==> src/rtl/alert_arbiter.sv <==
// Latches alarm / timer / chime requests and grants the shared piezo and LED
// annunciators to one source at a time, with timed alerts, acknowledge and snooze.
//
// state     | meaning
// ----------|-----------------------------------------------------------
// ST_IDLE   | no alert sounding, no snooze pending; grants pending sources
// ST_ALERT  | one source owns the annunciators; snooze may still be running
// ST_SNOOZE | alarm snoozed, annunciators off; timer/chime may still be granted
module alert_arbiter #(
    parameter int TICK_DIV     = 10000,
    parameter int ALARM_TICKS  = 6000,
    parameter int TIMER_TICKS  = 1000,
    parameter int CHIME_TICKS  = 50,
    parameter int BEEP_TICKS   = 25,
    parameter int SNOOZE_TICKS = 30000
) (
    input  logic       clk,
    input  logic       rst,
    input  logic       alert_en,
    input  logic       alarm_req,
    input  logic       timer_req,
    input  logic       chime_req,
    input  logic       ack_btn,
    input  logic       snooze_btn,
    output logic       piezo_on,
    output logic       led_activate,
    output logic [1:0] active_src,
    output logic       snoozing
);

    localparam int DUR_MAX = (ALARM_TICKS > TIMER_TICKS)
                           ? ((ALARM_TICKS > CHIME_TICKS) ? ALARM_TICKS : CHIME_TICKS)
                           : ((TIMER_TICKS > CHIME_TICKS) ? TIMER_TICKS : CHIME_TICKS);
    localparam int PRE_W  = $clog2(TICK_DIV + 1);
    localparam int DUR_W  = $clog2(DUR_MAX + 1);
    localparam int BEEP_W = $clog2(BEEP_TICKS + 1);
    localparam int SNZ_W  = $clog2(SNOOZE_TICKS + 1);

    localparam logic [1:0] SRC_NONE  = 2'd0;
    localparam logic [1:0] SRC_CHIME = 2'd1;
    localparam logic [1:0] SRC_TIMER = 2'd2;
    localparam logic [1:0] SRC_ALARM = 2'd3;

    typedef enum logic [1:0] {
        ST_IDLE   = 2'd0,
        ST_ALERT  = 2'd1,
        ST_SNOOZE = 2'd2
    } state_t;

    state_t              state_q, state_d;
    logic [PRE_W-1:0]    pre_cnt_q, pre_cnt_d;
    logic [DUR_W-1:0]    dur_cnt_q, dur_cnt_d;
    logic [BEEP_W-1:0]   beep_cnt_q, beep_cnt_d;
    logic [SNZ_W-1:0]    snz_cnt_q, snz_cnt_d;
    logic                pend_a_q, pend_a_d;
    logic                pend_t_q, pend_t_d;
    logic                pend_c_q, pend_c_d;
    logic [4:0]          in_q, in_d;
    logic                armed_q, armed_d;
    logic                piezo_q, piezo_d;
    logic                led_q, led_d;
    logic [1:0]          active_src_q, active_src_d;
    logic                snoozing_q, snoozing_d;

    logic [4:0] in_vec, rise;
    logic       rise_a, rise_t, rise_c, rise_ack, rise_snz;
    logic       tick, alerting, restart, snz_cancel;
    logic       grant, go_idle;
    logic [1:0] best_src, grant_src;

    function automatic logic [DUR_W-1:0] dur_load(input logic [1:0] src);
        case (src)
            SRC_ALARM: return DUR_W'(ALARM_TICKS);
            SRC_TIMER: return DUR_W'(TIMER_TICKS);
            SRC_CHIME: return DUR_W'(CHIME_TICKS);
            default:   return '0;
        endcase
    endfunction

    always_comb begin
        state_d      = state_q;
        dur_cnt_d    = dur_cnt_q;
        beep_cnt_d   = beep_cnt_q;
        snz_cnt_d    = snz_cnt_q;
        pend_a_d     = pend_a_q;
        pend_t_d     = pend_t_q;
        pend_c_d     = pend_c_q;
        piezo_d      = piezo_q;
        led_d        = led_q;
        active_src_d = active_src_q;
        snoozing_d   = snoozing_q;
        grant        = 1'b0;
        grant_src    = SRC_NONE;
        go_idle      = 1'b0;

        // Edges are ignored on the first clock after reset so levels held
        // through reset do not look like fresh requests.
        in_vec   = {snooze_btn, ack_btn, chime_req, timer_req, alarm_req};
        in_d     = in_vec;
        armed_d  = 1'b1;
        rise     = in_vec & ~in_q & {5{armed_q}};
        rise_a   = rise[0];
        rise_t   = rise[1];
        rise_c   = rise[2];
        rise_ack = rise[3];
        rise_snz = rise[4];

        tick      = (pre_cnt_q == PRE_W'(TICK_DIV - 1));
        pre_cnt_d = tick ? '0 : pre_cnt_q + PRE_W'(1);

        alerting = (state_q == ST_ALERT);
        restart  = alerting && ((rise_a && active_src_q == SRC_ALARM) ||
                                (rise_t && active_src_q == SRC_TIMER) ||
                                (rise_c && active_src_q == SRC_CHIME));

        if (rise_a && !(alerting && active_src_q == SRC_ALARM)) pend_a_d = 1'b1;
        if (rise_t && !(alerting && active_src_q == SRC_TIMER)) pend_t_d = 1'b1;
        if (rise_c && !(alerting && active_src_q == SRC_CHIME)) pend_c_d = 1'b1;

        best_src = pend_a_q ? SRC_ALARM :
                   pend_t_q ? SRC_TIMER :
                   pend_c_q ? SRC_CHIME : SRC_NONE;

        snz_cancel = (state_q == ST_SNOOZE) && rise_ack;
        if (snz_cancel) begin
            snoozing_d = 1'b0;
            snz_cnt_d  = '0;
        end else if (snoozing_q && tick) begin
            if (snz_cnt_q <= SNZ_W'(1)) begin
                snz_cnt_d  = '0;
                snoozing_d = 1'b0;
                pend_a_d   = 1'b1;
            end else begin
                snz_cnt_d = snz_cnt_q - SNZ_W'(1);
            end
        end

        case (state_q)
            ST_ALERT: begin
                if (rise_ack) begin
                    go_idle = 1'b1;
                end else if (rise_snz) begin
                    if (active_src_q == SRC_ALARM) begin
                        state_d      = ST_SNOOZE;
                        snoozing_d   = 1'b1;
                        snz_cnt_d    = SNZ_W'(SNOOZE_TICKS);
                        pre_cnt_d    = '0;
                        piezo_d      = 1'b0;
                        led_d        = 1'b0;
                        active_src_d = SRC_NONE;
                    end else begin
                        go_idle = 1'b1;
                    end
                end else if (best_src > active_src_q) begin
                    grant     = 1'b1;
                    grant_src = best_src;
                end else if (tick && dur_cnt_q <= DUR_W'(1)) begin
                    go_idle = 1'b1;
                end else begin
                    if (tick) begin
                        dur_cnt_d = dur_cnt_q - DUR_W'(1);
                        if (beep_cnt_q == BEEP_W'(BEEP_TICKS - 1)) begin
                            beep_cnt_d = '0;
                            piezo_d    = ~piezo_q;
                        end else begin
                            beep_cnt_d = beep_cnt_q + BEEP_W'(1);
                        end
                    end
                    if (restart) dur_cnt_d = dur_load(active_src_q);
                end
            end
            default: begin
                if (alert_en && best_src != SRC_NONE) begin
                    grant     = 1'b1;
                    grant_src = best_src;
                end else begin
                    state_d = snoozing_d ? ST_SNOOZE : ST_IDLE;
                end
            end
        endcase

        if (go_idle) begin
            state_d      = snoozing_d ? ST_SNOOZE : ST_IDLE;
            piezo_d      = 1'b0;
            led_d        = 1'b0;
            active_src_d = SRC_NONE;
        end

        // Prescaler restarts on grant so alert length and beep cadence are exact.
        if (grant) begin
            state_d      = ST_ALERT;
            active_src_d = grant_src;
            piezo_d      = 1'b1;
            led_d        = 1'b1;
            dur_cnt_d    = dur_load(grant_src);
            beep_cnt_d   = '0;
            pre_cnt_d    = '0;
            case (grant_src)
                SRC_ALARM: pend_a_d = 1'b0;
                SRC_TIMER: pend_t_d = 1'b0;
                SRC_CHIME: pend_c_d = 1'b0;
                default:   ;
            endcase
        end

        if (!alert_en) begin
            pend_a_d     = 1'b0;
            pend_t_d     = 1'b0;
            pend_c_d     = 1'b0;
            snoozing_d   = 1'b0;
            snz_cnt_d    = '0;
            state_d      = ST_IDLE;
            piezo_d      = 1'b0;
            led_d        = 1'b0;
            active_src_d = SRC_NONE;
        end
    end

    always_ff @(posedge clk or negedge rst) begin
        if (!rst) begin
            state_q      <= ST_IDLE;
            pre_cnt_q    <= '0;
            dur_cnt_q    <= '0;
            beep_cnt_q   <= '0;
            snz_cnt_q    <= '0;
            pend_a_q     <= 1'b0;
            pend_t_q     <= 1'b0;
            pend_c_q     <= 1'b0;
            in_q         <= '0;
            armed_q      <= 1'b0;
            piezo_q      <= 1'b0;
            led_q        <= 1'b0;
            active_src_q <= SRC_NONE;
            snoozing_q   <= 1'b0;
        end else begin
            state_q      <= state_d;
            pre_cnt_q    <= pre_cnt_d;
            dur_cnt_q    <= dur_cnt_d;
            beep_cnt_q   <= beep_cnt_d;
            snz_cnt_q    <= snz_cnt_d;
            pend_a_q     <= pend_a_d;
            pend_t_q     <= pend_t_d;
            pend_c_q     <= pend_c_d;
            in_q         <= in_d;
            armed_q      <= armed_d;
            piezo_q      <= piezo_d;
            led_q        <= led_d;
            active_src_q <= active_src_d;
            snoozing_q   <= snoozing_d;
        end
    end

    assign piezo_on     = piezo_q;
    assign led_activate = led_q;
    assign active_src   = active_src_q;
    assign snoozing     = snoozing_q;

endmodule

==> config.mk <==
export PLATFORM = ihp-sg13g2
export DESIGN_NAME = alert_arbiter
export DESIGN_NICKNAME = d
export VERILOG_FILES = /design/src/rtl/alert_arbiter.sv
export SDC_FILE = /design/constraint.sdc
export NUM_CORES = 1
export LEC_CHECK = 0
export ABC_AREA = 1
export BUFFER_PORTS_ARGS = -buffer_cell sg13g2_buf_2
export CORE_ASPECT_RATIO = 1.25
export CORE_MARGIN = 24
export CORE_UTILIZATION = 55
export DETAILED_ROUTE_END_ITERATION = 8
export HOLD_SLACK_MARGIN = 0.1
export PLACE_DENSITY = 0.77
export RECOVER_POWER = 50
export SLEW_MARGIN = 20
export SYNTH_ARGS = -nofsm -noshare
export SYNTH_HDL_FRONTEND = slang
export SYNTH_SLANG_ARGS = --single-unit
==> constraint.sdc <==
create_clock -name clk -period 1.4 [get_ports clk]
set_input_delay 0.28 -clock clk [delete_from_list [all_inputs] [get_ports clk]]
set_output_delay 0.28 -clock clk [all_outputs]
set_load 0.02 [all_outputs]
==> ihp-sg13g2_excerpts/config.mk <==
# From ihp-sg13g2/config.mk (excerpt)
# The design's config.mk overrides what is set with ?=.
export DONT_USE_CELLS += \
sg13g2_lgcp_1 \
sg13g2_sighold \
sg13g2_slgcp_1 \
sg13g2_dfrbp_2
export CORE_MARGIN ?= 17.5
export PLACE_DENSITY ?= 0.65
export MIN_ROUTING_LAYER    ?= Metal2
export MAX_ROUTING_LAYER    ?= Metal5
==> ihp-sg13g2_excerpts/tech.lef <==
# From ihp-sg13g2/lef/sg13g2_tech.lef (excerpt)
LAYER Metal2
  TYPE ROUTING ;
  DIRECTION VERTICAL ;
  PITCH 0.48 ;
  WIDTH 0.20 ;
END Metal2
LAYER Metal3
  TYPE ROUTING ;
  DIRECTION HORIZONTAL ;
  PITCH 0.42 ;
  WIDTH 0.20 ;
END Metal3
LAYER Metal4
  TYPE ROUTING ;
  DIRECTION VERTICAL ;
  PITCH 0.48 ;
  WIDTH 0.20 ;
END Metal4
LAYER Metal5
  TYPE ROUTING ;
  DIRECTION HORIZONTAL ;
  PITCH 0.42 ;
  WIDTH 0.20 ;
END Metal5
# From ihp-sg13g2/lef/sg13g2_stdcell.lef (excerpt)
SITE CoreSite
  CLASS CORE ;
  SIZE 0.48 BY 3.78 ;
END CoreSite
==> ihp-sg13g2_excerpts/setRC.tcl <==
# From ihp-sg13g2/setRC.tcl (excerpt)
# kohm/um and pF/um, for estimates until the routed wires are extracted.
set_layer_rc -layer Metal2 -resistance 2.53519E-03 -capacitance 1.69121E-04
set_layer_rc -layer Metal3 -resistance 1.54329E-03 -capacitance 1.82832E-04
set_layer_rc -layer Metal4 -resistance 6.31424E-04 -capacitance 1.66454E-04
set_layer_rc -layer Metal5 -resistance 6.84051E-04 -capacitance 8.57431E-05
set_wire_rc -signal -resistance 2.07259E-03 -capacitance 1.73072E-04
set_wire_rc -clock -resistance 2.48603E-03 -capacitance 1.44812E-04
==> ihp-sg13g2_excerpts/cells.lib <==
/* An excerpt, not the whole library; the values are those that the flow read. It holds, for a
   selection of cell families, the type with the most total area after synthesis of the first run.
   It also covers part of the worst setup path after layout of the first run. Delay tables are given
   for some arcs of that path. Further tables are examples, with their first few index points only.
   Everything else is left out. */
/* ihp-sg13g2/lib/sg13g2_stdcell_typ_1p20V_25C.lib */
library (sg13g2_stdcell_typ_1p20V_25C) {
  delay_model : table_lookup;
  capacitive_load_unit (1,pf);
  leakage_power_unit : "1pW";
  time_unit : "1ns";
  voltage_unit : "1V";
  nom_temperature : 25;
  nom_voltage : 1.2;
  operating_conditions (sg13g2_stdcell_typ_1p20V_25C) {
    process : 1;
    temperature : 25;
    voltage : 1.2;
  }
  lu_table_template (TIMING_DELAY_7x7ds1) {
    variable_1 : input_net_transition;
    variable_2 : total_output_net_capacitance;
  }
  power_lut_template (passive_POWER_7x1ds1) {
    variable_1 : input_transition_time;
  }
  cell (sg13g2_buf_8) {
    area : 23.5872;
    pin (X) {
      direction : "output";
      function : "A";
      timing () {
        related_pin : "A";
        timing_sense : positive_unate;
        timing_type : combinational;
        cell_rise (TIMING_DELAY_7x7ds1) {
          index_1 ("0.0186, 0.0966, 0.174, 0.3294, 0.6408, 1.263, 2.5074");
          index_2 ("0.001, 0.1872, 0.312, 0.5184, 0.864, 1.44, 2.4");
          values ( \
            "0.0558704, 0.128711, 0.172578, 0.244419, 0.365035, 0.565099, 0.898737", \
            "0.0936785, 0.167695, 0.211413, 0.283443, 0.403843, 0.604508, 0.938082", \
            "0.118276, 0.194256, 0.23788, 0.309986, 0.430223, 0.630608, 0.964049", \
            "0.153844, 0.234287, 0.277558, 0.348997, 0.468887, 0.668695, 1.00243", \
            "0.202884, 0.292883, 0.335451, 0.406911, 0.526009, 0.725633, 1.05896", \
            "0.269509, 0.377137, 0.419155, 0.489546, 0.608051, 0.806617, 1.13888", \
            "0.359444, 0.487487, 0.536873, 0.606497, 0.725066, 0.923544, 1.25452" \
          );
        }
      }
    }
    pin (A) {
      direction : "input";
      capacitance : 0.00856578;
    }
  }
  cell (sg13g2_dfrbpq_1) {
    area : 48.9888;
    cell_leakage_power : 510.516;
    pin (Q) {
      direction : "output";
      function : "IQ";
      timing () {
        related_pin : "CLK";
        timing_sense : non_unate;
        timing_type : rising_edge;
        cell_rise (TIMING_DELAY_7x7ds1) {
          index_1 ("0.0186, 0.0966, 0.174, 0.3294, 0.6408, 1.263, 2.5074");
          index_2 ("0.001, 0.0234, 0.039, 0.0648, 0.108, 0.18, 0.3");
          values ( \
            "0.156312, 0.221556, 0.264872, 0.336742, 0.456284, 0.655461, 0.98727", \
            "0.193883, 0.259702, 0.303134, 0.374646, 0.494267, 0.693571, 1.02603", \
            "0.219552, 0.28525, 0.328671, 0.400172, 0.519756, 0.718981, 1.05283", \
            "0.258003, 0.323679, 0.367198, 0.438686, 0.558207, 0.75734, 1.0894", \
            "0.313349, 0.378983, 0.422406, 0.494019, 0.613563, 0.812697, 1.14462", \
            "0.389671, 0.455303, 0.498808, 0.570266, 0.689911, 0.889149, 1.22102", \
            "0.492522, 0.55849, 0.601935, 0.673454, 0.793027, 0.992345, 1.32417" \
          );
        }
      }
    }
    pin (CLK) {
      direction : "input";
      capacitance : 0.00276968;
      internal_power () {
        rise_power (passive_POWER_7x1ds1) {
          index_1 ("0.0186, 0.0966, 0.174");
          values ( \
            "0.0110468, 0.0106605, 0.0106869" \
          );
        }
      }
    }
    pin (D) {
      direction : "input";
      capacitance : 0.00141962;
    }
    pin (RESET_B) {
      direction : "input";
      capacitance : 0.00508666;
    }
    ff (IQ,IQN) {
      clear : "RESET_B'";
      clocked_on : "CLK";
      next_state : "D";
    }
  }
  cell (sg13g2_nand2_1) {
    area : 7.2576;
    cell_leakage_power : 81.2456;
    pin (Y) {
      direction : "output";
      function : "!(A*B)";
    }
    pin (A) {
      direction : "input";
      capacitance : 0.00288593;
    }
    pin (B) {
      direction : "input";
      capacitance : 0.00297812;
    }
  }
  cell (sg13g2_nand3_1) {
    area : 9.072;
    pin (Y) {
      direction : "output";
      function : "!(A*B*C)";
      timing () {
        related_pin : "A";
        timing_sense : negative_unate;
        timing_type : combinational;
        cell_fall (TIMING_DELAY_7x7ds1) {
          index_1 ("0.0186, 0.0966, 0.174, 0.3294, 0.6408, 1.263, 2.5074");
          index_2 ("0.001, 0.0234, 0.039, 0.0648, 0.108, 0.18, 0.3");
          values ( \
            "0.0439296, 0.180243, 0.273306, 0.426913, 0.684112, 1.11264, 1.82685", \
            "0.0694206, 0.217081, 0.310674, 0.464647, 0.722055, 1.15111, 1.86538", \
            "0.0856332, 0.252329, 0.347774, 0.502035, 0.759518, 1.18809, 1.90242", \
            "0.108146, 0.311207, 0.416124, 0.575859, 0.834069, 1.2623, 1.97746", \
            "0.140848, 0.401689, 0.527262, 0.708536, 0.98259, 1.41476, 2.12781", \
            "0.187646, 0.531913, 0.692326, 0.915855, 1.23504, 1.70455, 2.43509", \
            "0.254861, 0.712685, 0.926169, 1.21319, 1.61689, 2.17871, 2.99382" \
          );
        }
      }
    }
    pin (A) {
      direction : "input";
      capacitance : 0.00287977;
    }
    pin (B) {
      direction : "input";
      capacitance : 0.00300949;
    }
    pin (C) {
      direction : "input";
      capacitance : 0.00297917;
    }
  }
  cell (sg13g2_nor2_1) {
    area : 7.2576;
    cell_leakage_power : 82.9235;
    pin (Y) {
      direction : "output";
      function : "!(A+B)";
    }
    pin (A) {
      direction : "input";
      capacitance : 0.00304068;
    }
    pin (B) {
      direction : "input";
      capacitance : 0.00291906;
    }
  }
}
* Cells and area after synthesis of the first run, for the excerpt's cell types
** Cells by type
- dfrbpq_1 :: number 63, total area 3086.3 um^2
- nand2_1 :: number 85, total area 616.9 um^2
- nor2_1 :: number 59, total area 428.2 um^2
- nand3_1 :: number 27, total area 244.9 um^2
- buf_8 :: number 3, total area 70.8 um^2
- other types (25) :: number 226, total area 2013.9 um^2
- all cells :: number 463, total area 6461.0 um^2

* Slew, load and delay along the final worst setup path of the first run
Extracted parasitics: loads include the wires, and delays are computed at the effective capacitance, not at the whole load.
** Launch
- Path kind :: reg2reg
- Clock arrival at the launching flip-flop :: 0.3337 ns
** Arcs
- dfrbpq_1 :: timing arc CLK->Q, transitions rise->rise, wire delay to the input 0.0000 ns, input slew 0.0304 ns, fanout 2, output load 0.0075 pF, arc delay 0.1810 ns
- nor2b_2 :: timing arc B_N->Y, transitions rise->rise, wire delay to the input 0.0001 ns, input slew 0.0407 ns, fanout 3, output load 0.0188 pF, arc delay 0.1418 ns
- buf_2 :: timing arc A->X, transitions rise->rise, wire delay to the input 0.0003 ns, input slew 0.0943 ns, fanout 2, output load 0.0149 pF, arc delay 0.1139 ns
- nand3_1 :: timing arc A->Y, transitions rise->fall, wire delay to the input 0.0004 ns, input slew 0.0431 ns, fanout 2, output load 0.0079 pF, arc delay 0.0952 ns
- nand2b_1 :: timing arc A_N->Y, transitions fall->fall, wire delay to the input 0.0001 ns, input slew 0.0890 ns, fanout 2, output load 0.0081 pF, arc delay 0.1221 ns
- nor2b_2 :: timing arc B_N->Y, transitions fall->fall, wire delay to the input 0.0001 ns, input slew 0.0698 ns, fanout 4, output load 0.0132 pF, arc delay 0.1102 ns
- nor2b_1 :: timing arc B_N->Y, transitions fall->fall, wire delay to the input 0.0001 ns, input slew 0.0379 ns, fanout 1, output load 0.0063 pF, arc delay 0.0800 ns
- nor2b_2 :: timing arc A->Y, transitions fall->rise, wire delay to the input 0.0001 ns, input slew 0.0338 ns, fanout 3, output load 0.0331 pF, arc delay 0.1319 ns
- buf_8 :: timing arc A->X, transitions rise->rise, wire delay to the input 0.0005 ns, input slew 0.1506 ns, fanout 8, output load 0.0610 pF, arc delay 0.1345 ns
- inv_8 :: timing arc A->Y, transitions rise->fall, wire delay to the input 0.0013 ns, input slew 0.0468 ns, fanout 7, output load 0.0525 pF, arc delay 0.0398 ns
- nand2_2 :: timing arc A->Y, transitions fall->rise, wire delay to the input 0.0006 ns, input slew 0.0301 ns, fanout 1, output load 0.0048 pF, arc delay 0.0290 ns
- nand2_1 :: timing arc B->Y, transitions rise->fall, wire delay to the input 0.0001 ns, input slew 0.0272 ns, fanout 1, output load 0.0027 pF, arc delay 0.0448 ns
** At the end point
- Arrival time :: 1.5615 ns
- Data required time :: 1.6110 ns
- Slack :: 0.0495 ns

==> results.toml, run 1 <==
[route]
drt_iter0_drc = 303
ant_nets = 0
wl_metal4_um = 791
metal3_length_mm = 4.27
drt-total-wl_mm = 11.5
post_drt_wl_per_cell_um = 20.1
num_vias = 3370
wl_metal2_mm = 6.42
firstDrtPassIters = 4
viasPerCell = 5.91
drc = 0

[pwr]
irDropWorstVdd_v = 0.00548
powerDensity_mw_per_mm2 = 676
finalPower_mw = 5.22
cellLeakagePower_nw = 269

[die]
start_util = 0.571
die_h_um = 169
taps = 0
core_sq_mm = 0.0113
io_pins = 13
die-area_sq_mm = 0.0245
placementRows = 31
chipWidth_um = 145

[sta]
rsz0062_at_grt = "true"
slew_headroom = 0.907
setup_violations = 0
post-route-period-util = 0.965
drv_slew = 0
drv_fanout = 1
tightest_slew_ns = 0.234
fin_tns_setup_ns = 0
fmaxAchievable_mhz = 740
fin_worst_skew_ns = 0.0104
timing.final.crit_period_ns = 1.35
hold_viol = 0

[logic_synthesis]
synthDistinctLibCells = 30
ys_ff_latch = 63
yosysWarnings = 1
synth.net_count = 471
synthesis.area_sq_mm = 0.00646
synth_cells = 463
seq_area_frac_synth = 0.478
synth_ff_type = "dfrbpq_1"
syn_avg_cell_area_sq_um = 14.0

[worst_setup_path]
crit_type = "register to register"
r2r_slack_ns = 0.05
cp_max_fo = 8
worstPathRequired_ns = 1.61
cp-end-kind = "register"
cp.arrival_ns = 1.56
start_kind = "register"
worst-r2r-cell-count = 11

[cts]
clk_latency_ns = 0.33
tritoncts = "done"
cts-root-buf = "buf_4"
cts_inserted_buffers = 17
clockBufferDepth = 2
htreeDepth = 4
clk_pin_slew_ns = 0.03
clock-sinks = 63

[placement]
port_buffers = 12
dpl.cell_count = 523
dpl.hpwl_mm = 8.38
place_congestion = 0.487

[global_route]
grt_pass1_vias = 3204
grt_first_pass_wirelength_mm = 18.3
grt_max_degree = 17
antenna_found_initial = 0
overflow = 0
grt_use_total = 0.0639

[finish]
drive_gt1_frac = 0.172
multiInputGateArea_sq_mm = 0.00305
layout_common_cells = "nand2_1 (73), buf_1 (71), dfrbpq_1 (60)"
area_growth_pct = 19.5
final_net_count = 579
diodes = 0
fillers = 553
regArea_sq_mm = 0.00309
fin_cells = 570
final_common_cell = "nand2_1"

[hold_path]
hp-class = "input port to register"
worstHoldPathCells = 3

[run]
maxCapViolCount = 0

[status]
outcome = "finished, violations left"
failed_checks = "fanout limit"
## critical path, cell delays in order (launching register included)
cell      delay, ns
dfrbpq_1       0.18
nor2b_2        0.14
buf_2          0.11
nand3_1        0.10
nand2b_1       0.12
nor2b_2        0.11
nor2b_1        0.08
nor2b_2        0.13
buf_8          0.13
inv_8          0.04
nand2_2        0.03
nand2_1        0.04
## what timing repair did
item                                    in CTS  in global routing
gates resized for setup                      1                 37
hold buffers                                 5                  0
hold endpoints to repair                     5                  0
pin swaps                                    0                 12
setup buffers                                0                 24
endpoints found under the setup margin       2                 52
## synthesized netlist by cell type, types with 2 or more instances
master | instances | share of area
nor2b_2 | 2 | 0.0039
a221oi_1 | 2 | 0.0045
nand3_1 | 27 | 0.038
nor3_1 | 26 | 0.037
a21oi_2 | 3 | 0.0067
nor2b_1 | 11 | 0.015
nor4_1 | 3 | 0.0051
nand4_1 | 6 | 0.010
nand2_1 | 85 | 0.095
dfrbpq_1 | 63 | 0.48
and2_1 | 3 | 0.0042
xnor2_1 | 6 | 0.013
a21oi_1 | 26 | 0.037
nor2_1 | 59 | 0.066
inv_1 | 62 | 0.052
nand3b_1 | 4 | 0.0079
o21ai_1 | 29 | 0.041
nor3_2 | 4 | 0.010
buf_8 | 3 | 0.011
nand2b_1 | 9 | 0.013
nand2_2 | 20 | 0.034
and3_1 | 2 | 0.0039
## final cells by class
| type | instances | share of cell area |
|---|---|---|
| multi-input combinational | 332 | 0.395 |
| inverter | 64 | 0.0484 |
| clock inverter | 1 | 0.000705 |
| sequential | 63 | 0.401 |
| timing repair buffer | 92 | 0.103 |
| clock buffer | 17 | 0.0508 |
| tie | 1 | 0.000940 |
## path summary, 6_finish.rpt
kind                              startpoint            end
worst max-delay path              state_q[0]   dur_cnt_q[2]
worst min-delay path                alert_en       snoozing
worst max register to register    state_q[0]   dur_cnt_q[2]
worst min register to register  pre_cnt_q[0]   pre_cnt_q[0]
max in group asynchronous                rst  beep_cnt_q[4]
min in group asynchronous                rst     state_q[1]
## cells by family (layout without fill, tap and decap cells)
group,count (synthesis),in the layout,share of synthesized area
compound gates,62,62,0.0921
xor+xnor,7,7,0.0157
buf+inv,67,174,0.0671
flops,63,63,0.478
other cells,1,1,0.00112
simple gates,263,263,0.346
## per-layer routing
layer | vias up | global-route usage | share of wire
Metal1 | 1769 | - | -
Metal2 | 1478 | 0.177 | 0.56
Metal3 | 123 | 0.0891 | 0.37
Metal4 | 0 | 0.000940 | 0.069
Metal5 | - | 0 | 0
## power breakdown
part | switching (mW) | total [mW] | internal [mW]
combinational | 0.487 | 0.892 | 0.405
clock | 0.478 | 1.34 | 0.861
sequential | 0.161 | 2.99 | 2.83
## sequential cells by signal, indices dropped and copies added, names as in the netlist, 2 cells and up
name / cells
state_q: 2
pre_cnt_q: 14
snz_cnt_q: 15
dur_cnt_q: 13
beep_cnt_q: 5
active_src: 2
in_q: 5
## per-stage QoR
step	utilization	hold slack (ns)	setup slack (ns)	instance area, sq um
2_1_floorplan	-	0.258	0.0820	6460
3_3_place_gp	0.612	0.269	-0.0123	6910
5_1_grt	0.683	0.208	-0.0302	7720
4_1_cts	0.654	0.177	0.0109	7400
3_5_place_dp	0.612	0.277	-0.0139	6910
6_report	0.683	0.219	0.0495	7720
Power figures use the tool's default switching activity.
==> run 2: changes to the inputs <==
--- a/config.mk
+++ b/config.mk
@@ -14,6 +14,7 @@
 export HOLD_SLACK_MARGIN = 0.1
 export PLACE_DENSITY = 0.77
 export RECOVER_POWER = 50
+export SETUP_SLACK_MARGIN = 0.3
 export SLEW_MARGIN = 20
 export SYNTH_ARGS = -nofsm -noshare
 export SYNTH_HDL_FRONTEND = slang
==> run 2 against run 1 <==
Effect of this change: the run ends with fanout limit, setup timing unresolved; sequential power hardly changed; clock skew decreased by 0.0038 ns; first-iteration DRC count grew 22%; clock-buffer cell count increased by 14; combinational power up 32%; cell count grew 11%; design area up 13%; non-clock buffer count up 49; total power is 9.6% higher; global-route usage increased by 1.2 points; critical endpoint is now state_q[1]; largest power group unchanged; highest routed layer is now Metal5.
==> results.toml, run 2 (synthesized netlist as in run 1, its figures left out) <==
[sta]
drv_slew = 0
slew_headroom = 0.905
drv_fanout = 1
timing.final.ws_setup_ns = -0.0146
fmaxAchievable_mhz = 707
hold_viol = 0
setup_violations = 9
rsz0062_at_grt = "true"
timing.final.crit_period_ns = 1.41
fin_worst_skew_ns = 0.00667
tightest_slew_ns = 0.238
post-route-period-util = 1.01
whs_ns = 0.162
fin_tns_setup_ns = -0.0843

[hold_path]
hold_end = "state_q[0]"
hp-class = "input port to register"
worstHoldStart = "alert_en"
worstHoldPathCells = 3

[worst_setup_path]
cp_max_fo = 4
r2r_start = "pend_t_q"
r2r_slack_ns = -0.01
start_kind = "register"
crit_type = "register to register"
cp-end-kind = "register"
cp.arrival_ns = 1.63
r2r-end = "state_q[1]"
worst-r2r-cell-count = 15
worstPathRequired_ns = 1.62

[finish]
fillers = 445
drive_gt1_frac = 0.348
final_net_count = 628
top_register = "snz_cnt_q"
diodes = 0
fin_area_sq_mm = 0.00870
largest_reg_flops = 15
final_util = 0.770
final_common_cell = "buf_1"
area_growth_pct = 34.7
largestRegisters = "snz_cnt_q x15, pre_cnt_q x14, dur_cnt_q x13"
layout_common_cells = "buf_1 (105), nand2_2 (54), nand2_1 (51)"

[cts]
clock-sinks = 63
clockBufferDepth = 2
cts_inserted_buffers = 17
clk_pin_slew_ns = 0.03
tritoncts = "done"
clk_latency_ns = 0.34
htreeDepth = 4
cts-root-buf = "buf_4"

[pwr]
cellLeakagePower_nw = 236
irDropWorstVdd_v = 0.0127
powerDensity_mw_per_mm2 = 657
finalPower_mw = 5.72

[status]
failed_checks = "fanout limit, setup timing"
outcome = "finished, violations left"

[placement]
placed_area_sq_mm = 0.00698
place_congestion = 0.459
port_buffers = 12
dpl.hpwl_mm = 8.54

[route]
post_drt_wl_per_cell_um = 22.8
firstDrtPassIters = 5
drc = 0
drt_iter0_drc = 370
drt-total-wl_mm = 14.4
viasPerCell = 6.13
ant_nets = 0
num_vias = 3880

[global_route]
grt_first_pass_wirelength_mm = 21.3
antenna_found_initial = 0
grt_use_total = 0.0757
overflow = 0
grt_max_degree = 17
grt_pass1_vias = 3382

[die]
taps = 0
placementRows = 31
chipWidth_um = 145
die-area_sq_mm = 0.0245
core_sq_mm = 0.0113
start_util = 0.571
io_pins = 13
die_h_um = 169

[run]
maxCapViolCount = 0
==> run 2: cell types whose count changed in the layout (fill, tap and decap cells not counted), sizes merged <==
cell,previous run,this run
buf,104,167
==> run 2: critical path, cell delays in order, from the launching register on <==
cell and delay, ns:
dfrbpq_2 0.20, nor2_2 0.10, nand2_1 0.08, nand3_1 0.08
nand2_2 0.07, nand2_2 0.06, nand2_2 0.06, buf_1 0.08
buf_2 0.08, buf_8 0.08, a21oi_2 0.08, buf_2 0.10
buf_1 0.07, buf_1 0.07, o21ai_1 0.05, nor2b_1 0.05
==> run 2: final cells by class <==
cell class	count	area, sq um	share of cell area
clock inverters	1	5.44	0.000626
inverters	64	423	0.0486
repair buffers	141	1300	0.149
flip-flops and latches	63	3110	0.357
multi-input cells	332	3370	0.387
tie cells	1	7.26	0.000834
clock buffers	31	494	0.0567
==> run 2: per-stage QoR <==
stage                     cells  worst slack (ns)
after floorplan             463             0.107
after global placement      520            0.0300
after detailed placement    520           -0.0283
after CTS                   607            0.0465
after global routing        633            -0.130
final                       633           -0.0146
==> run 2: timing repair <==
item	4_1_cts	5_1_grt
hold endpoints to repair	5	0
pin swaps	28	32
endpoints found under the setup margin	56	57
cloned	0	0
setup buffers	50	26
resized for setup	78	68
hold buffers	5	0
==> run 2: how the worst max path moves through the flow <==
stage | startpoint | to | slack (ns) | depth (start not counted)
2_1_floorplan | snooze_btn | dur_cnt_q[5] | 0.11 | 13
3_3_place_gp | snooze_btn | dur_cnt_q[5] | 0.03 | 13
3_5_place_dp | snooze_btn | dur_cnt_q[9] | -0.03 | 13
4_1_cts | state_q[0] | dur_cnt_q[9] | 0.05 | 11
5_1_grt | state_q[0] | dur_cnt_q[12] | -0.13 | 13
6_report | pend_t_q | state_q[1] | -0.01 | 15
==> run 2: metal layers <==
metal,global-route usage,vias to the layer above,wire (um),share of wire
Metal1,-,1872,-,-
Metal2,0.224,1762,8110,0.56
Metal3,0.0935,242,4970,0.34
Metal4,0.00282,4,1340,0.093
Metal5,0,-,2,0.00014
==> run 2: where the power goes <==
group,switching [mW],internal (mW)
registers,0.170,2.84
clock network,0.558,0.975
logic,0.634,0.544
